[src/rtl/vec_pkg.sv]
// Shared types and default widths for the vector memory-access stage.
package vec_pkg;

   localparam int VEC_W   = 192;
   localparam int BEAT_W  = 64;
   localparam int SADDR_W = 21;

   typedef enum logic [1:0] {
      MOP_NONE  = 2'b00,
      MOP_LOAD  = 2'b01,
      MOP_STORE = 2'b10
   } mem_op_t;

   typedef enum logic [1:0] {
      IDLE,
      XFER,
      DRAIN,
      DONE
   } vms_state_t;

endpackage

[src/rtl/beat_assembler.sv]
// Collects load beats into the wide result register. Each read beat returns one
// cycle after issue, so the write index is a registered copy of the issue index.
module beat_assembler
   import vec_pkg::*;
#(
   parameter int DATA_W = vec_pkg::VEC_W,
   parameter int BEAT_W = vec_pkg::BEAT_W,
   parameter int IDX_W  = 2
) (
   input  logic                 clk,
   input  logic                 rst,
   input  logic                 issue_i,
   input  logic [IDX_W-1:0]     issue_idx_i,
   input  logic [BEAT_W-1:0]    beat_i,
   output logic [DATA_W-1:0]    data_o
);

   localparam int NBEATS = DATA_W / BEAT_W;

   logic [NBEATS-1:0][BEAT_W-1:0] data_q;
   logic                          cap_q;
   logic [IDX_W-1:0]              idx_q;

   always_ff @(posedge clk) begin
      if (rst) begin
         cap_q  <= 1'b0;
         idx_q  <= '0;
         data_q <= '0;
      end else begin
         cap_q <= issue_i;
         idx_q <= issue_idx_i;
         if (cap_q) begin
            data_q[idx_q] <= beat_i;
         end
      end
   end

   assign data_o = data_q;

endmodule

[src/rtl/vec_mem_stage.sv]
// Vector memory-access stage: splits one wide load/store into narrow beats
// against a synchronous data memory, stalling the front of the pipe meanwhile.
//
// state | meaning
// IDLE  | no transfer; accepts a memory op (pass-through otherwise)
// XFER  | issuing one beat per cycle, cnt = beat index
// DRAIN | load only: last read beat returning
// DONE  | one-cycle completion pulse, result stable
module vec_mem_stage
   import vec_pkg::*;
#(
   parameter int DATA_W = vec_pkg::VEC_W,
   parameter int BEAT_W = vec_pkg::BEAT_W,
   parameter int ADDR_W = vec_pkg::SADDR_W
) (
   input  logic                 clk,
   input  logic                 rst,
   input  logic                 valid,
   input  logic [1:0]           mem_op,
   input  logic [ADDR_W-1:0]    addr,
   input  logic [DATA_W-1:0]    wdata,
   output logic                 stall,
   output logic                 done,
   output logic [DATA_W-1:0]    mem_data,
   output logic                 mem_en,
   output logic                 mem_we,
   output logic [ADDR_W-1:0]    mem_addr,
   output logic [BEAT_W-1:0]    mem_wdata,
   input  logic [BEAT_W-1:0]    mem_rdata
);

   localparam int NBEATS = DATA_W / BEAT_W;
   localparam int CNT_W  = (NBEATS > 1) ? $clog2(NBEATS) : 1;
   localparam logic [CNT_W-1:0] LAST_BEAT = CNT_W'(NBEATS - 1);

   vms_state_t                    state_q;
   logic [CNT_W-1:0]              cnt_q;
   logic                          store_q;
   logic [ADDR_W-1:0]             base_q;
   logic [NBEATS-1:0][BEAT_W-1:0] wdata_q;
   logic                          accept;

   assign accept = (state_q == IDLE) && valid && (mem_op != MOP_NONE);

   always_ff @(posedge clk) begin
      if (rst) begin
         state_q <= IDLE;
         cnt_q   <= '0;
      end else begin
         case (state_q)
            IDLE: begin
               if (accept) begin
                  state_q <= XFER;
                  cnt_q   <= '0;
               end
            end
            XFER: begin
               cnt_q <= cnt_q + 1'b1;
               if (cnt_q == LAST_BEAT) begin
                  cnt_q   <= '0;
                  state_q <= store_q ? DONE : DRAIN;
               end
            end
            DRAIN:   state_q <= DONE;
            DONE:    state_q <= IDLE;
            default: state_q <= IDLE;
         endcase
      end
   end

   // Operands are captured only on accept; bit1 set means store, so 2'b11 stores.
   always_ff @(posedge clk) begin
      if (accept) begin
         base_q  <= addr;
         wdata_q <= wdata;
         store_q <= mem_op[1];
      end
   end

   assign stall     = accept || (state_q == XFER) || (state_q == DRAIN);
   assign done      = (state_q == DONE);
   assign mem_en    = (state_q == XFER) && !rst;
   assign mem_we    = mem_en && store_q;
   assign mem_addr  = base_q + ADDR_W'(cnt_q);
   assign mem_wdata = wdata_q[cnt_q];

   beat_assembler #(
      .DATA_W (DATA_W),
      .BEAT_W (BEAT_W),
      .IDX_W  (CNT_W)
   ) u_asm (
      .clk         (clk),
      .rst         (rst),
      .issue_i     (mem_en && !store_q),
      .issue_idx_i (cnt_q),
      .beat_i      (mem_rdata),
      .data_o      (mem_data)
   );

endmodule

[config.mk]
export PLATFORM = ihp-sg13g2
export DESIGN_NAME = vec_mem_stage
export DESIGN_NICKNAME = d
export VERILOG_FILES = /design/src/rtl/vec_pkg.sv /design/src/rtl/beat_assembler.sv /design/src/rtl/vec_mem_stage.sv
export SDC_FILE = /design/constraint.sdc
export NUM_CORES = 1
export LEC_CHECK = 0
export ABC_CLOCK_PERIOD_IN_PS = 2300
export BUFFER_PORTS_ARGS = -buffer_cell sg13g2_buf_4
export CAP_MARGIN = 5
export CORE_MARGIN = 20
export CORE_UTILIZATION = 56
export DETAILED_ROUTE_END_ITERATION = 6
export PLACE_DENSITY = 0.95
export SYNTH_ARGS = -nofsm -noshare
export SYNTH_HDL_FRONTEND = slang
export SYNTH_SLANG_ARGS = --single-unit
[constraint.sdc]
create_clock -name clk -period 2.3 [get_ports clk]
set_input_delay 0.23 -clock clk [delete_from_list [all_inputs] [get_ports clk]]
set_output_delay 0.23 -clock clk [all_outputs]
set_load 0.01 [all_outputs]
=== After elaboration in Yosys (flattened, before gate mapping) ===
Cells that the tools add are included.

* Bits in registers: 413
* Input bits: 282
* Output and inout bits: 281
* Logic and storage cells: 50

* $add $sub $neg: 2
* Magnitude comparators: 3
* Eq/ne operators: 6
* Multiplexer cells: 12
* Reduce and logical (&&, ||, !) cells: 15

{| class="wikitable"
|+ Operators with widths
! kind !! number
|-
| bitwise mux 192 bit || 1
|-
| binary-select mux 64 bit (select 2 bit) || 1
|-
| demux 64 bit (select 2 bit) || 1
|-
| two-way mux 64 bit || 2
|-
| adder 21 x 2 -> 21 bit || 1
|-
| two-way mux 2 bit || 4
|-
| case mux 2 bit (4 select lines) || 1
|-
| equality test 2 bit, second input constant || 3
|-
| logical AND 1 bit || 6
|-
| less-than comparator 2 x 3 -> 1 bit, second input constant || 2
|-
| != test 2 bit, second input constant || 2
|-
| case mux 2 bit (2 select lines) || 1
|-
| AND reduction 2 bit || 2
|-
| nonzero test 2 bit || 2
|-
| adder 2 x 1 -> 2 bit, second input constant || 1
|-
| equality test 2 x 1 -> 1 bit, second input constant || 1
|-
| >= comparator 2 x 1 -> 1 bit, second input constant || 1
|-
| zero test 1 bit || 2
|-
| zero test 2 bit || 1
|-
| logical OR 1 bit || 2
|-
| two-way mux 1 bit || 1
|}

=== Logic depth before layout (Yosys ltp) ===
Gate-level depths: netlist of the first run.

* Depth after elaboration: 5
* Depth in mapped cells: 7

=== Modules after synthesis ===
Synthesis of the first run repeated with hierarchy kept, for this count alone.

* Cells, all modules: 1633
* Area total of the unflattened synthesis: 35270.1 sq um

{| class="wikitable"
|+ Modules (own cells, without submodules)
! module !! times used !! cells an instance !! area an instance (sq um)
|-
| vec_mem_stage || 1 || 845 || 18637.5
|-
| beat_assembler || 1 || 788 || 16632.6
|}

=== Least setup slack after synthesis of the first run ===
Ideal clock, no wire load.

* Kind: flip-flop to output port
* Start: register base_q[7]
* End: output mem_addr[19]
* Arrival: 962 ps
* Required time: 2070 ps
* Slack: 1108 ps
* Stages on the path, launching flop included: 6
* Path buffers: 1
* Path through: dfrbpq_1 > and4_1 > buf_8 > nand4_1 > nor4_1 > xor2_1

* Longest elaborated chain between the ends: 1

{| class="wikitable"
|+ Ends and longest elaborated chain
! what !! line !! RTL
|-
| from (decl) || vec_mem_stage.sv:39 || <nowiki>logic [ADDR_W-1:0] base_q;</nowiki>
|-
| from (signal assigned) || vec_mem_stage.sv:74 || <nowiki>base_q <= addr;</nowiki>
|-
| adder 21 x 2 -> 21 bit || vec_mem_stage.sv:84 || <nowiki>assign mem_addr = base_q + ADDR_W'(cnt_q);</nowiki>
|-
| to (decl) || vec_mem_stage.sv:27 || <nowiki>output logic [ADDR_W-1:0] mem_addr,</nowiki>
|}

Every way passes these cells.

=== Worst setup path after layout of the first run ===
* Start: register cnt_q[0]
* End: output mem_wdata[26]

* Longest elaborated chain between the ends: 2

{| class="wikitable"
|+ Ends and longest elaborated chain
! what !! line !! RTL
|-
| from (decl) || vec_mem_stage.sv:37 || <nowiki>logic [CNT_W-1:0] cnt_q;</nowiki>
|-
| from (signal assigned) || vec_mem_stage.sv:58 || <nowiki>cnt_q <= cnt_q + 1'b1;</nowiki>
|-
| binary-select mux 64 bit (select 2 bit) || vec_mem_stage.sv:85 || <nowiki>assign mem_wdata = wdata_q[cnt_q];</nowiki>
|-
| two-way mux 64 bit (not written as such) || vec_mem_stage.sv:85 ||
|-
| to (decl) || vec_mem_stage.sv:28 || <nowiki>output logic [BEAT_W-1:0] mem_wdata,</nowiki>
|}

Every way passes these cells. The select of a mux whose other input is x is not followed.

==> impl_metrics.csv, run 1 <==
group,metric,value,unit
synthesis,synth_cells,1694,
pwr,p_leak,1140,nW
die,num_rows,63,
critical_path,cp.arrival,1920,ps
sta,drv_slew,0,
die,pin_count,563,
clocking,cts.sinks,413,
synthesis,synth_warnings,1,
synthesis,ys_types,27,
synthesis,synth_compound_area_share,9.30,%
critical_path,worstPathRequired,2070,ps
synthesis,synth_comb_area_leader,"simple AND/OR/NAND/NOR gates",
run_status,status,"complete, no violations",
synthesis,muxShareOfSynthArea,11.4,%
clocking,tritoncts,"done",
synthesis,yosys.area_share.simple,13.4,%
placed_design,place.port_buffers,562,
drt,routed_via_density,6.26,
critical_path,startpoint_type,"flip-flop",
critical_path,r2r_setup_slack,450,ps
drt,postRouteAntennaNets,0,
global_routing,grt_max_degree,9,
sta,min_period_over_period,93.3,%
sta,drv_fanout,0,
layout,area_growth,42.9,%
pwr,ir_drop,6610,uV
pwr,power_density,408,nW/um2
placed_design,dp_hpwl,76200,um
global_routing,antenna_found_initial,0,
placed_design,gp_congestion,0.647,
clocking,root_buffer,"buf_8",
synthesis,avgSynthCellArea,19.5,um2
sta,worstMarginPinSlew,567,ps
clocking,cts_buffers,61,
synthesis,synth_xor_area_share,0.967,%
die,start_util,57.2,%
sta,max_slew_margin,77.4,%
clocking,clk_pin_slew,30,ps
run,maxCapViolCount,0,
clocking,cts_buffer_depth,3,
hold_path,hold_class,"primary input to flip-flop",
hold_path,min_from,"addr[12]",
global_routing,grt_pass1_wl,151000,um
critical_path,r2r-start,"u_asm.cap_q",
critical_path,r2r_end,"u_asm.data_o[50]",
sta,setup_tns,0,ps
sta,skew,15.4,ps
drt,wirelength,106000,um
die,fp.dieW,283,um
layout,drive_gt1_share,23.0,%
synthesis,ys_ff_latch,413,
synthesis,synth_area,33000,um2
critical_path,setup.worst_path.start,"cnt_q[0]",
clocking,clk_latency,340,ps
die,tap_cells,0,
sta,whs,55.2,ps
layout,nets,3072,
sta,fin_crit,2150,ps
sta,rsz0062_at_grt,"false",
synthesis,yosysSeqAreaShare,61.3,%
drt,vias,17500,
die,die_h,283,um
drt,wire_per_inst,37.8,um
critical_path,ff2ff_path_depth,7,
drt,drtPass1Iterations,5,
drt,drc,0,
drt,drt-initial-drc-count,1569,
global_routing,grt_overflow,0,
die,core_region_area,57700,um2
sta,fmax,0.466,GHz
critical_path,worstSetupEndpointType,"output port",
global_routing,grt_pass1_vias,17300,
layout,diodes,0,
global_routing,grt_usage,16.8,%
clocking,cts-htree-levels,3,
critical_path,critPathKind,"flip-flop to output port",
die,die_area,80000,um2
critical_path,endpoint,"mem_wdata[26]",
critical_path,worstPathMaxFanout,8,
sta,hold_viol,0,
sta,finalSetupViolCount,0,
-- report_power, final --
group          internal [W]  total, W  switching (W)
clock               0.00383   0.00601        0.00218
sequential           0.0106    0.0110       0.000361
combinational       0.00123   0.00228        0.00105
-- cell usage after synthesis, drive strengths merged --
master | n | share of area (%)
a21o | 2 | 0.077
a21oi | 259 | 7.1
a22oi | 3 | 0.099
and2 | 4 | 0.11
and3 | 1 | 0.038
and4 | 2 | 0.088
buf | 125 | 3.5
dfrbpq | 413 | 61
inv | 10 | 0.16
mux2 | 207 | 11
nand2 | 463 | 10
nand2b | 3 | 0.082
nand3 | 4 | 0.11
nand4 | 1 | 0.033
nor2 | 13 | 0.29
nor2b | 70 | 1.9
nor3 | 9 | 0.25
nor4 | 8 | 0.26
o21ai | 73 | 2.0
or2 | 1 | 0.027
tiehi | 1 | 0.022
xnor2 | 9 | 0.40
xor2 | 13 | 0.57
-- critical path: stages (launching register included) --
cell	delay, ps
dfrbpq_1	220
buf_2	150
buf_1	170
buf_1	200
buf_2	190
buf_1	200
a21oi_1	140
o21ai_1	160
buf_4	140
-- cell families (layout without fill, tap and decap cells) --
family,count (synthesis),in the layout
DFF,413,413
AOI/OAI and AO/OA,337,337
buffers and inverters,135,822
and+or+nand+nor,579,579
xor gates and xnor gates,22,22
muxes,207,207
other,1,413
-- placed cells by master (no fill, tap or decap), types with 56 or more instances in the layout --
master    netlist  routed
a21oi_1       259     259
tiehi           1     413
buf_1          74     171
nor2b_1        70      70
o21ai_1        73      73
dfrbpq_1      413     413
mux2_1        206     206
buf_4          19     564
buf_16          0      56
nand2_1       463     463
-- area by class of cell --
class                           instances  area (um2)
Multi-Input combinational cell       1145       11600
Timing Repair Buffer                  746        9540
Inverter                               10        54.4
Tie cell                              413        3000
Fill cell                            1749       10600
Sequential cell                       413       20200
Clock buffer                           66        2780
-- worst min path at each step --
stage / slack (ps) / end / depth (start not counted)
2_1_floorplan: 260 / u_asm.cap_q / 1
3_3_place_gp: 290 / u_asm.data_o[68] / 2
3_5_place_dp: 290 / u_asm.data_o[81] / 2
4_1_cts: 30 / base_q[6] / 3
5_1_grt: 10 / base_q[12] / 3
6_report: 60 / base_q[12] / 3
-- routing by layer --
| metal | wire length, um | vias to the layer above | GRT usage [%] | share of wire (%) |
|---|---|---|---|---|
| Metal5 | 216 | - | 0.0513 | 0.20 |
| Metal4 | 8890 | 25 | 2.06 | 8.4 |
| Metal3 | 46100 | 1145 | 25.6 | 44 |
| Metal2 | 50500 | 8523 | 41.3 | 48 |
| Metal1 | - | 7790 | - | - |
-- sequential cells by signal (all words and copies together) (netlist names) --
signal and cells:
u_asm.cap_q 1, u_asm.idx_q 2, u_asm.data_o 192, store_q 1, cnt_q 2, state_q 2
base_q 21, wdata_q 192
-- per-stage QoR --
| stage | worst slack (ps) | util [%] | instance area (um2) | power [W] | cells |
|---|---|---|---|---|---|
| global route | 31.3 | 81.7 | 47200 | 0.0196 | 2793 |
| detailed placement | 528 | 76.9 | 44400 | 0.0131 | 2727 |
| finish | 153 | 81.7 | 47200 | 0.0193 | 2793 |
| global placement | 703 | 76.9 | 44400 | 0.0130 | 2727 |
| floorplan | 1110 | - | 36000 | 0.0120 | 2106 |
| CTS | 40.8 | 81.7 | 47200 | 0.0191 | 2793 |
-- what timing repair did --
action / 4_1_cts / 5_1_grt
hold buffers: 0 / 0
setup buffers: 0 / 0
hold endpoints to repair: 0 / 0
endpoints found under the setup margin: 0 / 4
gates resized for setup: 0 / 2
Power figures use the tool's default switching activity.
==> run 2: changes to the inputs <==
--- a/config.mk
+++ b/config.mk
@@ -8,7 +8,7 @@
 export ABC_CLOCK_PERIOD_IN_PS = 2300
 export BUFFER_PORTS_ARGS = -buffer_cell sg13g2_buf_4
 export CAP_MARGIN = 5
-export CORE_MARGIN = 20
+export CORE_MARGIN = 25
 export CORE_UTILIZATION = 56
 export DETAILED_ROUTE_END_ITERATION = 6
 export PLACE_DENSITY = 0.95
==> run 2 against run 1 <==
Effect of this change: via count decreased by 1.6%; global-route usage decreased by 0.97 points; clock skew increased by 1.4 ps; combinational power about the same; final cell count decreased by 0.11%; cell area about the same; critical path type unchanged; largest cell class unchanged; highest routed layer unchanged.
==> impl_metrics.csv, run 2 (synthesized netlist as in run 1, its figures left out) <==
group,metric,value,unit
pwr,ir_drop,15800,uV
critical_path,worstPathCellList,"buf_2 > buf_1 > buf_1 > buf_1 > buf_1 > a21oi_1 > o21ai_1 > buf_4",
clocking,cts_hold_buf,0,
layout,drive_gt1_share,23.0,%
layout,fin_cells,2790,
critical_path,critPathKind,"flip-flop to output port",
drt,postRouteAntennaNets,0,
die,start_util,57.3,%
placed_design,dp.cells,2724,
drt,routed_via_density,6.17,
die,pin_count,563,
clocking,tritoncts,"done",
critical_path,startpoint_type,"flip-flop",
global_routing,grt_pass1_wl,150000,um
sta,skew,16.8,ps
pwr,power_density,408,nW/um2
global_routing,grt_max_degree,9,
die,fp.dieW,293,um
critical_path,cp_common_cell,"buf_1",
placed_design,placed_cell_area,44400,um2
clocking,cts_setup_buffers,0,
clocking,cts-htree-levels,3,
run_status,status,"complete, no violations",
hold_path,hold_class,"primary input to flip-flop",
placed_design,dp_hpwl,79000,um
critical_path,worstPathRequired,2070,ps
die,die_area,85700,um2
sta,rsz0062_at_grt,"false",
drt,vias,17200,
drt,drtPass1Iterations,5,
global_routing,grt_usage,15.8,%
layout,multi_input_area,11600,um2
die,die_h,293,um
die,tap_cells,0,
critical_path,slowest_stage,"dfrbpq_1",
sta,drv_slew,0,
pwr,power,0.0192,W
clocking,cts_buffer_depth,3,
clocking,clk_latency,340,ps
pwr,p_leak,1130,nW
critical_path,cp.arrival,1860,ps
sta,finalSetupViolCount,0,
critical_path,worstSetupEndpointType,"output port",
critical_path,cp_slowest_stage_delay,240,ps
clocking,clk_pin_slew,30,ps
drt,wire_per_inst,38.2,um
global_routing,grt_pass1_vias,17000,
sta,worstMarginPinSlew,527,ps
layout,final_area,47100,um2
clocking,cts.sinks,413,
layout,seq_area,20200,um2
sta,fin_crit,2090,ps
die,core_region_area,57600,um2
sta,fmax,0.479,GHz
placed_design,gp_congestion,0.668,
sta,max_slew_margin,79.0,%
sta,min_period_over_period,90.8,%
drt,drc,0,
clocking,root_buffer,"buf_8",
drt,drt-initial-drc-count,1522,
critical_path,worstPathMaxFanout,8,
run,maxCapViolCount,0,
layout,area_growth,42.8,%
global_routing,grt_overflow,0,
layout,layout_common_cells,"563 x buf_4, 463 x nand2_1, 413 x dfrbpq_1, 413 x tiehi, 259 x a21oi_1",
drt,wirelength,107000,um
sta,hold_viol,0,
layout,final_common_cell,"buf_4",
placed_design,place.port_buffers,562,
layout,diodes,0,
layout,nets,3069,
global_routing,antenna_found_initial,0,
sta,setup_tns,0,ps
die,num_rows,63,
clocking,cts_buffers,61,
layout,fillers,1779,
sta,drv_fanout,0,
## run 2: cell type report
type / instances / area share (%)
repair buffers: 743 / 20.2
multi-input cells: 1145 / 24.5
inverters: 10 / 0.115
tie cells: 413 / 6.36
clock buffers: 66 / 5.89
flip-flops and latches: 413 / 42.9
## run 2: metrics by stage
| step | utilization [%] | hold WS, ps | setup WS [ps] |
|---|---|---|---|
| CTS | 81.8 | 24.6 | 112 |
| detailed placement | 77.0 | 292 | 515 |
| floorplan | - | 258 | 1110 |
| finish | 81.8 | 57.6 | 212 |
| global route | 81.8 | 18.5 | 64.6 |
| global placement | 77.0 | 288 | 638 |
## run 2: timing repair
action,4_1_cts,5_1_grt
endpoints found under the hold margin,0,0
endpoints found under the setup margin,0,4
gates resized for setup,0,2
## run 2: where the power goes
| group | internal [W] | switching, W |
|---|---|---|
| logic | 0.00123 | 0.00104 |
| registers | 0.0106 | 0.000348 |
| clock network | 0.00383 | 0.00217 |
## run 2: per-layer routing
metal	vias up	track usage, %	wire [um]
Metal1	7773	-	-
Metal2	8401	39.0	51900
Metal3	1012	24.1	46300
Metal4	23	1.60	7860
Metal5	-	0.181	520
## run 2: worst paths after layout
path	from	endpoint	slack, ps	depth (start not counted)
min	rst	u_asm.data_o[139]	60	2
max	cnt_q[0]	mem_wdata[14]	210	8
max reg2reg	u_asm.cap_q	u_asm.data_o[36]	670	6
min reg2reg	u_asm.data_o[0]	u_asm.data_o[0]	300	2
## run 2: worst max-delay path, delay by kind of cell, from the launching register on
| family | cells | cell delay [ps] |
|---|---|---|
| buf+inv | 6 | 1060 |
| compound gates | 2 | 230 |
| flops | 1 | 240 |
==> run 3: changes to the inputs <==
--- a/config.mk
+++ b/config.mk
@@ -5,6 +5,7 @@
 export SDC_FILE = /design/constraint.sdc
 export NUM_CORES = 1
 export LEC_CHECK = 0
+export ABC_AREA = 1
 export ABC_CLOCK_PERIOD_IN_PS = 2300
 export BUFFER_PORTS_ARGS = -buffer_cell sg13g2_buf_4
 export CAP_MARGIN = 5
==> run 3 against run 2 <==
Effect of this change: first-iteration DRC count grew 41%; critical path depth up 4; cell area is essentially flat; clock skew fell by 6.3 ps; setup slack worse by 200 ps; non-clock buffer count is 36 higher; die area down 1.3%; total power increased by 29%.
==> impl_metrics.csv, run 3 <==
group,metric,value,unit
placed_design,gp_congestion,0.643,
critical_path,r2r_end,"u_asm.data_o[43]",
drt,wire_per_inst,38.7,um
sta,setup_tns,0,ps
sta,rsz0062_at_grt,"true",
drt,drtPass1Iterations,5,
critical_path,worstPathRequired,2070,ps
drt,vias,17800,
global_routing,use_metal3,24.3,%
die,die_h,291,um
drt,drt-initial-drc-count,2147,
run,maxCapViolCount,0,
critical_path,startpoint_type,"flip-flop",
layout,fillers,1582,
sta,hold_viol,0,
placed_design,place.port_buffers,562,
layout,diodes,0,
layout,final_common_cell,"buf_4",
drt,wl_metal2,52700,um
global_routing,metal2_usage,41.0,%
clocking,tritoncts,"done",
clocking,clk_pin_slew,30,ps
sta,drv_fanout,0,
synthesis,yosysMostFrequentCell,"dfrbpq_1",
critical_path,slowest_stage,"nand4_1",
sta,max_slew_margin,84.3,%
run_status,status,"complete, no violations",
placed_design,dp_hpwl,78800,um
critical_path,worstPathMaxFanout,4,
layout,drive_gt1_share,23.2,%
critical_path,r2r-start,"u_asm.idx_q[0]",
global_routing,top_usage_layer,"Metal2",
synthesis,synthTopCellsByCount,"413 x dfrbpq_1, 324 x o21ai_1, 208 x a21oi_1, 207 x inv_1, 206 x mux2_1",
global_routing,grt_overflow,0,
drt,wirelength,109000,um
clocking,clk_latency,340,ps
synthesis,synth_cells,1681,
drt,drc,0,
sta,min_period_over_period,99.5,%
pwr,power_density,526,nW/um2
placed_design,dp.cells,2718,
sta,skew,10.5,ps
synthesis,synth_warnings,1,
die,num_rows,63,
critical_path,crit_family,"simple AND/OR/NAND/NOR gates",
hold_path,hold_class,"primary input to flip-flop",
clocking,cts_buffers,61,
synthesis,netlist.top_cell.by_area,"dfrbpq_1",
critical_path,crit_buf_inv,1,
global_routing,grt_pass1_vias,17300,
die,core_region_area,57200,um2
clocking,cts.sinks,413,
drt,postRouteAntennaNets,0,
die,tap_cells,0,
critical_path,cp_num_cells,12,
clocking,root_buffer,"buf_8",
sta,whs,69.5,ps
clocking,cts_buffer_depth,3,
global_routing,grt_usage,16.3,%
synthesis,ys_ff_latch,413,
hold_path,hold_depth,3,
layout,area_growth,45.2,%
global_routing,antenna_found_initial,0,
global_routing,grt_max_degree,9,
pwr,p_leak,1140,nW
critical_path,worstPathCellList,"nand2_2 > o21ai_1 > nand4_1 > nor3_2 > nand4_1 > nor3_2 > nand4_1 > nor3_2 > nand4_1 > nand2_1 > nand2_1 > buf_4",
critical_path,endpoint,"mem_addr[20]",
synthesis,synth_top_area_share,62.3,%
critical_path,ff2ff_path_depth,7,
critical_path,cp_slowest_stage_delay,200,ps
critical_path,critPathKind,"flip-flop to output port",
sta,fmax,0.437,GHz
synthesis,ys_types,25,
sta,finalSetupViolCount,0,
synthesis,yosysSeqAreaShare,62.3,%
synthesis,synth_area,32500,um2
layout,nets,3095,
die,start_util,56.8,%
drt,routed_via_density,6.32,
die,fp.dieW,291,um
critical_path,cp_common_cell,"nand4_1",
synthesis,avgSynthCellArea,19.3,um2
die,die_area,84600,um2
critical_path,setup.worst_path.start,"base_q[0]",
synthesis,synth_ff_type,"dfrbpq_1",
critical_path,worstSetupEndpointType,"output port",
drt,routed-wl-metal3,46200,um
clocking,cts-htree-levels,3,
die,pin_count,563,
synthesis,yosys-top-cells-area,"dfrbpq_1 62%, mux2_1 12%, o21ai_1 9.0%",
global_routing,grt_pass1_wl,154000,um
critical_path,cp.arrival,2060,ps
global_routing,grt_use_metal4,1.68,%
layout,layout_common_cells,"560 x buf_4, 413 x tiehi, 409 x dfrbpq_1, 324 x o21ai_1, 207 x inv_1",
hold_path,min_from,"mem_rdata[20]",
sta,worstMarginPinSlew,394,ps
drt,wl_metal4,9880,um
sta,drv_slew,0,
critical_path,r2r_setup_slack,630,ps
sta,fin_crit,2290,ps
layout,fin_cells,2816,
pwr,ir_drop,15000,uV
[run 3: cell count changes in the layout (fill, tap and decap cells not counted), sizes merged, moves of 7 or more]
| cell | delta |
|---|---|
| nor2 | +72 |
| o21ai | +251 |
| buf | +36 |
| nor2b | -59 |
| nand2 | -391 |
| xor2 | -7 |
| a21oi | -51 |
| nor4 | -7 |
| inv | +197 |
[run 3: final cells by class]
cell class,instances,area (um2),share of cell area (%)
Sequential cell,413,20200,42.9
Multi-Input combinational cell,938,10200,21.7
Inverter,207,1130,2.39
Clock buffer,66,2780,5.88
Timing Repair Buffer,779,9800,20.8
Tie cell,413,3000,6.35
[run 3: kinds of logic (layout without fill, tap and decap cells)]
| family | Yosys count | in the layout | synth area share [%] |
|---|---|---|---|
| buf+inv | 329 | 1052 | 6.27 |
| xor+xnor | 13 | 13 | 0.581 |
| other cells | 1 | 413 | 0.0223 |
| simple gates | 187 | 187 | 4.49 |
| compound gates | 532 | 532 | 14.9 |
| flops | 413 | 413 | 62.3 |
| mux | 206 | 206 | 11.5 |
[run 3: how the worst min path moves through the flow]
stage / endpoint
6_report: u_asm.data_o[148]
5_1_grt: u_asm.data_o[148]
4_1_cts: u_asm.data_o[148]
3_5_place_dp: u_asm.cap_q
3_3_place_gp: u_asm.cap_q
2_1_floorplan: u_asm.cap_q
[run 3: worst min-delay path, cell delays in order]
cell and delay [ps]:
buf_4 60, inv_1 30, a21oi_1 50
[run 3: timing repair]
action	CTS	global route
hold buffers	0	0
resized for setup	4	13
setup buffers	33	9
setup endpoints to repair	8	11
pin swaps	9	11
[run 3: report_power, final]
part	internal, W	switching (W)
sequential	0.0124	0.000927
clock	0.00383	0.00218
combinational	0.00285	0.00265
[run 3: through the flow]
| step | worst slack [ps] | util (%) | area (um2) | power, W |
|---|---|---|---|---|
| final | 11.7 | 82.5 | 47200 | 0.0248 |
| after global routing | -240 | 82.5 | 47200 | 0.0255 |
| after CTS | -20.8 | 82.4 | 47100 | 0.0246 |
| after detailed placement | -18.5 | 77.1 | 44100 | 0.0184 |
| after global placement | 106 | 77.1 | 44100 | 0.0181 |
| after floorplan | 319 | - | 35500 | 0.0156 |
[run 3: metal layers]
| layer | vias to the layer above | part of all wire (%) |
|---|---|---|
| Metal2 | 8648 | 48 |
| Metal1 | 7818 | - |
| Metal3 | 1312 | 42 |
| Metal4 | 27 | 9.1 |
| Metal5 | - | 0.22 |
